**src/rtl/usb_rx_sched.sv**
```systemverilog
// usb_rx_sched: receive-path controller for the USB host transceiver.
// Arms the receiver front end for a data or handshake packet, enforces the
// bus-turnaround timeout and receive watchdog, acknowledges EOP errors,
// retries failed data packets and reports one result code per request.
// Optional build macro USB_RX_STATS_EN adds saturating failure counters.
module usb_rx_sched #(
    parameter int TIMEOUT   = 255,
    parameter int RX_WDOG   = 128,
    parameter int MAX_RETRY = 3,
    parameter int BACKOFF   = 16
) (
    input  logic       clk,
    input  logic       rst,
    input  logic       req_valid,
    input  logic       req_type,
    output logic       req_ready,
    input  logic       req_cancel,
    output logic       arm_data,
    output logic       arm_hshake,
    output logic       rx_abort,
    input  logic       got_sync,
    input  logic       rx_done,
    input  logic       eop_err,
    input  logic       crc_ok,
    output logic       eop_ack,
    output logic       res_valid,
    output logic [2:0] res_code,
`ifdef USB_RX_STATS_EN
    input  logic       stat_clr,
    output logic [7:0] stat_timeout,
    output logic [7:0] stat_eop,
    output logic [7:0] stat_crc,
`endif
    output logic [2:0] res_tries
);

    localparam int TMAX1 = (TIMEOUT > RX_WDOG) ? TIMEOUT : RX_WDOG;
    localparam int TMAX  = (TMAX1 > BACKOFF) ? TMAX1 : BACKOFF;
    localparam int TW    = $clog2(TMAX + 1);

    localparam logic [TW-1:0] TO_LAST = TW'(TIMEOUT - 1);
    localparam logic [TW-1:0] WD_LAST = TW'(RX_WDOG - 1);
    localparam logic [TW-1:0] BO_LAST = TW'(BACKOFF - 1);
    localparam logic [2:0]    TRY_MAX = 3'(MAX_RETRY);

    localparam logic [2:0] S_IDLE    = 3'd0;
    localparam logic [2:0] S_ARM     = 3'd1;
    localparam logic [2:0] S_LISTEN  = 3'd2;
    localparam logic [2:0] S_RECV    = 3'd3;
    localparam logic [2:0] S_ACKERR  = 3'd4;
    localparam logic [2:0] S_BACKOFF = 3'd5;
    localparam logic [2:0] S_REPORT  = 3'd6;

    localparam logic [2:0] C_OK      = 3'd0;
    localparam logic [2:0] C_TIMEOUT = 3'd1;
    localparam logic [2:0] C_EOP     = 3'd2;
    localparam logic [2:0] C_CRC     = 3'd3;
    localparam logic [2:0] C_ABORT   = 3'd4;

    logic [2:0]    state, nxt_state;
    logic          rtype;
    logic [2:0]    tries, nxt_tries;
    logic [2:0]    code, nxt_code;
    logic [TW-1:0] timer;
    logic          tmr_clr;
    logic          fail;
    logic [2:0]    fail_code;
    logic          abort_wd;
    logic          cancel_act;
    logic          arm_lvl;

    // Cancel is honoured only while a request is actually in flight.
    assign cancel_act = req_cancel && (state != S_IDLE) && (state != S_REPORT);

    // Next-state logic; cancel overrides every other event of the cycle.
    always_comb begin
        nxt_state = state;
        nxt_tries = tries;
        nxt_code  = code;
        tmr_clr   = 1'b0;
        fail      = 1'b0;
        fail_code = code;
        abort_wd  = 1'b0;
        case (state)
            S_IDLE: begin
                if (req_valid) begin
                    nxt_state = S_ARM;
                    nxt_tries = 3'd1;
                end
            end
            S_ARM: begin
                nxt_state = S_LISTEN;
                tmr_clr   = 1'b1;
            end
            S_LISTEN: begin
                if (got_sync) begin
                    nxt_state = S_RECV;
                    tmr_clr   = 1'b1;
                end else if (timer == TO_LAST) begin
                    fail      = 1'b1;
                    fail_code = C_TIMEOUT;
                end
            end
            S_RECV: begin
                if (eop_err) begin
                    nxt_state = S_ACKERR;
                    nxt_code  = C_EOP;
                end else if (rx_done && crc_ok) begin
                    nxt_state = S_REPORT;
                    nxt_code  = C_OK;
                end else if (rx_done) begin
                    fail      = 1'b1;
                    fail_code = C_CRC;
                end else if (timer == WD_LAST) begin
                    fail      = 1'b1;
                    fail_code = C_EOP;
                    abort_wd  = 1'b1;
                end
            end
            S_ACKERR: begin
                fail      = 1'b1;
                fail_code = C_EOP;
            end
            S_BACKOFF: begin
                if (timer == BO_LAST) begin
                    nxt_state = S_ARM;
                    if (tries < TRY_MAX) nxt_tries = tries + 3'd1;
                end
            end
            S_REPORT: nxt_state = S_IDLE;
            default:  nxt_state = S_IDLE;
        endcase

        // Only data packets get another attempt, and only while tries remain.
        if (fail) begin
            nxt_code = fail_code;
            if (!rtype && (tries < TRY_MAX)) begin
                nxt_state = S_BACKOFF;
                tmr_clr   = 1'b1;
            end else begin
                nxt_state = S_REPORT;
            end
        end

        if (cancel_act) begin
            nxt_state = S_REPORT;
            nxt_code  = C_ABORT;
            abort_wd  = 1'b0;
        end
    end

    // State, latched request type, try counter and result code.
    always_ff @(posedge clk) begin
        if (rst) begin
            state <= S_IDLE;
            rtype <= 1'b0;
            tries <= 3'd0;
            code  <= C_OK;
        end else begin
            state <= nxt_state;
            tries <= nxt_tries;
            code  <= nxt_code;
            if (state == S_IDLE && req_valid) rtype <= req_type;
        end
    end

    // Shared saturating timer for turnaround, watchdog and backoff.
    always_ff @(posedge clk) begin
        if (rst) begin
            timer <= '0;
        end else if (tmr_clr) begin
            timer <= '0;
        end else if ((state == S_LISTEN || state == S_RECV || state == S_BACKOFF)
                     && (timer != {TW{1'b1}})) begin
            timer <= timer + 1'b1;
        end
    end

    // Arm level is dropped in the same cycle a cancel is seen.
    assign arm_lvl    = (state == S_ARM || state == S_LISTEN || state == S_RECV) && !cancel_act;
    assign arm_data   = arm_lvl && !rtype;
    assign arm_hshake = arm_lvl && rtype;
    assign rx_abort   = cancel_act || abort_wd;
    assign eop_ack    = (state == S_ACKERR) && !cancel_act;
    assign req_ready  = (state == S_IDLE);
    assign res_valid  = (state == S_REPORT);
    assign res_code   = res_valid ? code  : 3'd0;
    assign res_tries  = res_valid ? tries : 3'd0;

`ifdef USB_RX_STATS_EN
    logic inc_to, inc_eop, inc_crc;
    assign inc_to  = fail && !cancel_act && (fail_code == C_TIMEOUT);
    assign inc_eop = fail && !cancel_act && (fail_code == C_EOP);
    assign inc_crc = fail && !cancel_act && (fail_code == C_CRC);

    // Per-attempt failure counters, saturating at 255.
    always_ff @(posedge clk) begin
        if (rst || stat_clr) begin
            stat_timeout <= 8'd0;
            stat_eop     <= 8'd0;
            stat_crc     <= 8'd0;
        end else begin
            if (inc_to  && stat_timeout != 8'hff) stat_timeout <= stat_timeout + 8'd1;
            if (inc_eop && stat_eop     != 8'hff) stat_eop     <= stat_eop + 8'd1;
            if (inc_crc && stat_crc     != 8'hff) stat_crc     <= stat_crc + 8'd1;
        end
    end
`endif

endmodule

```
**config.mk**
```make
export PLATFORM = asap7
export DESIGN_NAME = usb_rx_sched
export DESIGN_NICKNAME = d
export VERILOG_FILES = /design/src/rtl/usb_rx_sched.sv
export SDC_FILE = /design/constraint.sdc
export NUM_CORES = 1
export LEC_CHECK = 0
export BUFFER_PORTS_ARGS = -buffer_cell BUFx2_ASAP7_75t_R
export CORE_MARGIN = 1
export CORE_UTILIZATION = 45
export CORNER = WC
export DETAILED_ROUTE_END_ITERATION = 10
export PLACE_DENSITY_LB_ADDON = 0.08
export SLEW_MARGIN = 20
export SYNTH_ARGS = -nofsm -noshare
export SYNTH_HDL_FRONTEND = slang
export SYNTH_SLANG_ARGS = --single-unit
```
**constraint.sdc**
```tcl
# times in ps, capacitances in fF
create_clock -name clk -period 530 [get_ports clk]
set_clock_uncertainty 10 [all_clocks]
set_input_delay 53 -clock clk [delete_from_list [all_inputs] [get_ports clk]]
set_output_delay 53 -clock clk [all_outputs]
set_load 0.5 [all_outputs]
```
Word-level counts from Yosys, hierarchy flattened
Index checks and enable logic that the tools add are counted.
Widths: inputs -> output; s select.
Storage, ports and cells
  bits in registers: 18
  input port bits: 9
  output and inout port bits: 12
  logic and storage cells: 119
Operators by class
  add/sub/neg operators: 2
  order comparisons: 1
  equality and inequality tests: 34
  muxes and demuxes: 42
  reduce and logical (&&, ||, !) cells: 33
Operators by type and width (number)
  $mux 3: 22
  $ne 4x4->1 const B: 7
  $ne 3x3->1 const B: 8
  $pmux 3 s6: 1
  $reduce_and 8->1: 2
  $mux 1: 14
  $reduce_bool 3->1: 4
  $logic_and 1x1->1: 10
  $ne 5x5->1 const B: 2
  $reduce_and 5->1: 2
  $eq 3x3->1 const B: 3
  $pmux 3 s3: 1
  $add 8x1->8 const B: 1
  $eq 8x4->1 const B: 1
  $eq 8x7->1 const B: 1
  $eq 8x8->1 const B: 1
  $ne 2x2->1 const B: 4
  $ne 8x8->1 const B: 1
  $reduce_bool 4->1: 2
  $eq 3x2->1 const B: 2
  $ne 6x6->1 const B: 1
  $pmux 3 s2: 1
  $logic_or 1x1->1: 5
  $ne 4x2->1 const B: 1
  12 further kinds: 15

Longest topological paths before layout
Gate-level depths: netlist (run 1).
  depth in word-level cells: 8
  mapped depth: 8
  gate-level depth less buffers: 6

Least setup slack after synthesis (run 1)
Ideal clock, no wire load.
  kind: reg-to-reg
  from: register timer[0]
  to: register timer[0]
  library setup time: 7.9 ps
  data arrival time: 539.5 ps
  data required time: 512.1 ps
  setup slack: -27.5 ps
  stages on the path, launching flop included: 8
  path buffers: 1
  clock period less this slack: 557.5 ps
  cells stage by stage: DFFHQNx1 OR4x1 OR5x1 AO22x2 NAND2x2 AOI221x1 OA211x2 BUFx6f
On the way
  longest elaborated chain between the ends: 8
  elaborated cells on any way between the ends: 14
  those cells by class: add/sub: 1; eq/ne: 3; mux: 8; reduce/logical: 2
RTL lines
  start, declared: RTL line 64  | logic [TW-1:0] timer;
  start signal, assigned: RTL line 175  | timer <= timer + 1'b1;
  $eq 8x7->1: RTL line 114  | end else if (timer == WD_LAST) begin
  $mux 1: RTL line 114
  $mux 1: RTL line 111  | end else if (rx_done) begin
  $mux 1: RTL line 108  | end else if (rx_done && crc_ok) begin
  $mux 1: RTL line 105  | if (eop_err) begin
  $pmux 1 s3: RTL line 84  | case (state)
  $mux 1: RTL line 135  | if (fail) begin
  $reduce_or 2->1 (no line)
Parallel ways exist; a longest one is shown, timed or not.
A chain may end at the register's enable or synchronous reset.

Worst setup path after layout (run 1)
  from: register state[2]
  to: register timer[7]
On the way
  longest elaborated chain between the ends: 5
  elaborated cells on any way between the ends: 13
  those cells by class: eq/ne: 5; mux: 4; reduce/logical: 4
RTL lines
  start, declared: RTL line 60  | logic [2:0] state, nxt_state;
  start signal, assigned: RTL line 160  | state <= nxt_state;
  $eq 3x2->1 or $eq 3x1->1 (tied branches): RTL line 84, 173
  $pmux 1 s2: RTL line 84
  $mux 1: RTL line 137  | if (!rtype && (tries < TRY_MAX)) begin
  $mux 1: RTL line 135
  $reduce_or 2->1 (no line)
Parallel ways exist; a longest one is shown, timed or not.

==> run_results.csv, run 1 <==
group,metric,value,unit
placed_design,place_ws,44.1,ps
synth,synth_comb_area_leader,"simple AND/OR/NAND/NOR gates",
routing,detail_route.vias_per_cell,6.54,
synth,syn_area,18.0,um^2
routing,wl_m4,36,um
finish,final_area,21.0,um^2
power,vdd_drop_max,2170,uV
worst_hold_path,whs_path_depth,3,
cts,root_buffer,"BUFx2",
routing,vias,1438,
timing,worst_slack,26.5,ps
synth,ys_async_sr_fraction,0,
routing,wirelength,367,um
worst_setup_path,path_class,"reg -> reg",
floorplan,io_pins,21,
power,p_per_area,7890,nW/um^2
timing,tightest_slew,125,ps
cts,clk_latency,68,ps
routing,final_antenna_net_count,0,
worst_setup_path,r2r_start,"state[2]",
cts,numCtsBuffers,3,
worst_setup_path,cp-end-kind,"flop",
finish,drive_above_1_share,0.374,
worst_setup_path,crit_fanout,10,
worst_setup_path,cp-start-kind,"flop",
grt,overflow,0,
worst_hold_path,hp-class,"in -> reg",
synth,synth_fp_nets,160,
timing,finalHoldViolations,0,
routing,wl_m3,160,um
synth,avgSynthCellArea,0.119,um^2
worst_setup_path,reg2reg_slack,26,ps
flow_run,cap_violations,0,
floorplan,die_h,8.32,um
grt,track_usage,0.0695,
synth,synth_compound_area_frac,0.278,
routing,drtPass1Iterations,2,
cts,clk_pin_slew,53,ps
synth,yosysWarnings,1,
worst_setup_path,r2r-end,"timer[7]",
floorplan,die_area,69.2,um^2
finish,fillers,217,
floorplan,dieWidth,8.32,um
synth,synth_xor_area_frac,0.0357,
run_status,status,"finished, final reports clean",
timing,relSlewSlack,0.609,
finish,stdcell_count,220,
cts,cts_buffer_depth,2,
synth,synth_fa_ha_area_frac,0,
timing,whs,18.7,ps
routing,drtIter0Drc,43,
floorplan,core-area,38.9,um^2
synth,ys_seq_area_frac,0.292,
grt,grt_pass1_wl,609,um
timing,final_max_slew_viol_count,0,
synth,synth_cells,151,
floorplan,start_util,0.462,
placed_design,place_area,20.6,um^2
finish,diodes,0,
grt,grt_start_max_net_pins,11,
routing,route.detailed.drc,0,
cts,cts_tree,"built",
timing,max_freq,1.99,GHz
power,p_leak,255,nW
routing,wire_per_inst,1.67,um
finish,fin_nets,184,
worst_hold_path,worst_hold_startpoint,"rst",
timing,setup_violations,0,
grt,grt_pass1_vias,1269,
synth,ys.flop_type,"DFFHQNx1",
cts,post_cts_resized,0,
worst_hold_path,whs_endpoint,"code[2]",
placed_design,gp_congestion,0.472,
placed_design,io_buffers,20,
placed_design,dp_hpwl,297,um
synth,synthDistinctLibCells,31,
floorplan,num_rows,23,
placed_design,dp_cells,215,
cts,htreeDepth,1,
cts,cts_setup_buffers,0,
synth,synth.ff_latch_count,18,
timing,grt_setup_unrepaired,"no",
worst_setup_path,cp.required,587,ps
worst_setup_path,critPathArrivalTime,561,ps
timing,min_period,504,ps
routing,m2_length,160,um
synth,synthSimpleGateAreaFrac,0.313,
cts,clkSinkCount,18,
finish,layout-area-overhead-vs-synth,16.6,%
cts,hold_buffers,1,
worst_setup_path,r2r_cells,6,
timing,post-route-period-util,0.950,
-- critical path: stages (launching register included) --
cell      delay, ps
DFFHQNx1        137
NAND2x1          61
OR5x2           111
NAND2x2          49
AOI221x1         42
BUFx2            53
AND2x2           36
-- kinds of logic (layout without fill, tap and decap cells) --
logic type	Yosys count	in the layout
AND/OR/NAND/NOR	60	60
AO/OA/AOI/OAI	44	44
buffers and inverters	25	48
flip-flops	18	18
XOR/XNOR	4	4
-- flip-flops by register name, summed over array words and instances, names as in the netlist --
signal and flops:
state 3, timer 8, code 3, tries 3, rtype 1
-- where the power goes --
| part | switching (W) | total [W] | internal [W] | leakage (nW) |
|---|---|---|---|---|
| clock | 0.0000101 | 0.0000174 | 0.00000723 | 4.71 |
| combinational | 0.0000489 | 0.0000957 | 0.0000466 | 203 |
| sequential | 0.00000827 | 0.0000523 | 0.0000439 | 47.3 |
-- worst max-delay path by stage --
stage / endpoint / slack [ps] / start
2_1_floorplan: timer[0] / -8 / timer[0]
3_3_place_gp: timer[6] / 49 / timer[1]
3_5_place_dp: timer[2] / 44 / timer[1]
4_1_cts: timer[2] / 36 / state[2]
5_1_grt: timer[4] / 11 / state[2]
6_report: timer[7] / 26 / state[2]
-- cell type report --
class,instances,area (um^2),share of cell area
Tap cell,46,1.34,0.0640
Sequential cell,18,5.25,0.250
Multi-Input combinational cell,108,11.3,0.538
Timing Repair Buffer,29,2.11,0.101
Inverter,15,0.656,0.0313
Clock buffer,4,0.335,0.0160
-- metal layers --
layer / part of all wire / track usage / vias to the layer above
M6: 0 / 0 / 0
M5: 0.025 / 0.0173 / 0
M2: 0.44 / 0.179 / 762
M1: - / - / 571
M3: 0.44 / 0.124 / 93
M7: 0 / 0 / -
M4: 0.098 / 0.0189 / 12
-- cell usage in the layout, fill, tap and decap left out --
cell type / synthesis / layout
AND2x2: 7 / 7
OA211x2: 7 / 7
OAI21x1: 9 / 9
AND3x2: 1 / 1
OR5x1: 1 / 1
OR4x1: 5 / 5
AOI211x1: 1 / 1
AO32x1: 1 / 1
AND3x1: 9 / 9
OR2x2: 2 / 2
AO22x2: 1 / 1
OA21x2: 7 / 7
NAND3x1: 1 / 1
INVx1: 15 / 15
BUFx2: 9 / 32
AOI21x1: 3 / 3
OR5x2: 1 / 1
AND4x1: 1 / 1
NAND2x2: 1 / 1
OR3x1: 9 / 9
AO21x1: 12 / 12
NOR3x1: 1 / 1
NOR2x1: 12 / 12
DFFHQNx1: 18 / 18
AOI221x1: 1 / 1
BUFx4f: 0 / 1
NAND2x1: 9 / 9
XOR2x2: 3 / 3
AO211x2: 1 / 1
XNOR2x2: 1 / 1
AOI22x1: 1 / 1
-- per-stage QoR --
| step | total power (W) | util | setup TNS, ps |
|---|---|---|---|
| detailed placement | 0.000148 | 0.528 | 0 |
| floorplan | 0.000136 | - | -8.08 |
| global route | 0.000171 | 0.539 | 0 |
| finish | 0.000165 | 0.539 | 0 |
| CTS | 0.000165 | 0.539 | 0 |
| global placement | 0.000148 | 0.528 | 0 |
-- synth_stat cells (2+ instances only) --
master    count  area, um^2
AND2x2        7       0.612
OA21x2        7       0.714
AOI21x1       3       0.350
INVx1        15       0.656
DFFHQNx1     18        5.25
AO21x1       12        1.05
OR4x1         5       0.510
OA211x2       7       0.816
AND3x1        9       0.787
OR3x1         9       0.787
BUFx2         9       0.656
OAI21x1       9        1.05
NOR2x1       12        1.05
NAND2x1       9       0.787
OR2x2         2       0.175
XOR2x2        3       0.481
Note: power is estimated with default switching activity, not from simulation.
==> run 2, diff against run 1 <==
--- a/config.mk
+++ b/config.mk
@@ -10,7 +10,7 @@
 export CORE_UTILIZATION = 45
 export CORNER = WC
 export DETAILED_ROUTE_END_ITERATION = 10
-export PLACE_DENSITY_LB_ADDON = 0.08
+export PLACE_DENSITY = 0.74
 export SLEW_MARGIN = 20
 export SYNTH_ARGS = -nofsm -noshare
 export SYNTH_HDL_FRONTEND = slang
==> run_results.csv, run 2 (synthesis gave the netlist of run 1 again) <==
group,metric,value,unit
cts,cts_tree,"built",
timing,final_max_slew_viol_count,0,
worst_setup_path,cp.required,467,ps
power,p_per_area,7820,nW/um^2
timing,relSlewSlack,0.622,
cts,cts_buffer_depth,2,
finish,largest_reg_flops,8,
power,vdd_drop_max,3060,uV
routing,wire_per_inst,1.55,um
floorplan,die_area,69.2,um^2
run_status,status,"finished, final reports clean",
cts,clk_pin_slew,49,ps
routing,drtIter0Drc,38,
finish,regArea,5.25,um^2
finish,layout-area-overhead-vs-synth,16.6,%
routing,drtPass1Iterations,2,
worst_setup_path,path_class,"reg -> out",
finish,fillers,202,
timing,post-route-period-util,0.946,
grt,grt_start_max_net_pins,11,
timing,max_freq,1.99,GHz
worst_setup_path,critPathArrivalTime,439,ps
timing,finalHoldViolations,0,
routing,vias,1390,
worst_setup_path,cp-start-kind,"flop",
power,p_leak,255,nW
placed_design,dp_hpwl,280,um
floorplan,die_h,8.32,um
finish,final_common_cell,"BUFx2",
routing,final_antenna_net_count,0,
routing,detail_route.vias_per_cell,6.32,
worst_setup_path,r2r_cells,7,
floorplan,start_util,0.462,
grt,overflow,0,
power,totalPowerFinal,0.000164,W
cts,clk_latency,68,ps
flow_run,cap_violations,0,
floorplan,num_rows,23,
cts,cts_setup_buffers,0,
grt,grt_pass1_vias,1321,
cts,root_buffer,"BUFx2",
timing,tightest_slew,121,ps
finish,mostFrequentLayoutCells,"BUFx2, DFFHQNx1, INVx1, NOR2x1, AO21x1",
finish,drive_above_1_share,0.374,
finish,fin_nets,184,
floorplan,core-area,38.9,um^2
placed_design,io_buffers,20,
cts,clkSinkCount,18,
floorplan,io_pins,21,
routing,route.detailed.drc,0,
routing,wirelength,342,um
cts,htreeDepth,1,
timing,min_period,502,ps
worst_hold_path,whs_path_depth,2,
finish,diodes,0,
grt,grt_pass1_wl,577,um
worst_hold_path,hp-class,"in -> reg",
timing,setup_violations,0,
floorplan,dieWidth,8.32,um
timing,whs,18.5,ps
grt,track_usage,0.0651,
timing,grt_setup_unrepaired,"no",
finish,regMostFlops,"timer",
cts,numCtsBuffers,3,
finish,multi_input_area,11.3,um^2
worst_setup_path,cp-end-kind,"primary output",
worst_setup_path,crit_fanout,7,
placed_design,gp_congestion,0.498,
## run 2: cell counts in the layout (fill, tap and decap cells not counted)
Identical to the previous run, type by type.
## run 2: repair_timing
item | 4_1_cts | 5_1_grt
setup endpoints to repair | 0 | 0
endpoints found under the hold margin | 1 | 0
hold buffers | 1 | 0
gates resized for setup | 0 | 0
## run 2: worst paths after layout
kind	start	end	slack, ps
min	req_type	rtype	18
min reg2reg	code[2]	code[2]	92
max	state[0]	res_tries[2]	28
max reg2reg	state[1]	timer[4]	35
## run 2: critical path, stage by stage, from the launching register on
cell,delay (ps)
DFFHQNx1,126
BUFx2,61
INVx1,35
OR3x1,81
NOR2x1,32
BUFx2,35
## run 2: where the power goes
group | total, W | internal (W) | switching (W)
Clock | 0.0000173 | 0.00000722 | 0.0000100
Combinational | 0.0000942 | 0.0000465 | 0.0000474
Sequential | 0.0000524 | 0.0000439 | 0.00000843
Total | 0.000164 | 0.0000977 | 0.0000659
## run 2: routing by layer
metal  up-vias  wire (um)  part of all wire  global-route usage
M4          14         30             0.088              0.0171
M2         724        136              0.40               0.153
M3          81        163              0.48               0.126
M6           0          0                 0                   0
M5           0         11             0.032              0.0205
M1         571          -                 -                   -
M7           -          0                 0                   0
## run 2: layout make-up
cell class	count	area share
inverter	15	0.0313
multi-input combinational	108	0.538
sequential	18	0.250
tap	46	0.0640
clock buffer	4	0.0160
timing repair buffer	29	0.101
## run 2: per-stage QoR
step	cell area, um^2	setup TNS (ps)	std cells	utilization	worst slack, ps
floorplan	18.0	-8.08	151	-	-8.08
global placement	20.6	0	215	0.528	49.9
detailed placement	20.6	0	215	0.528	47.3
CTS	21.0	0	220	0.539	27.4
global route	21.0	0	220	0.539	12.2
finish	21.0	0	220	0.539	28.5
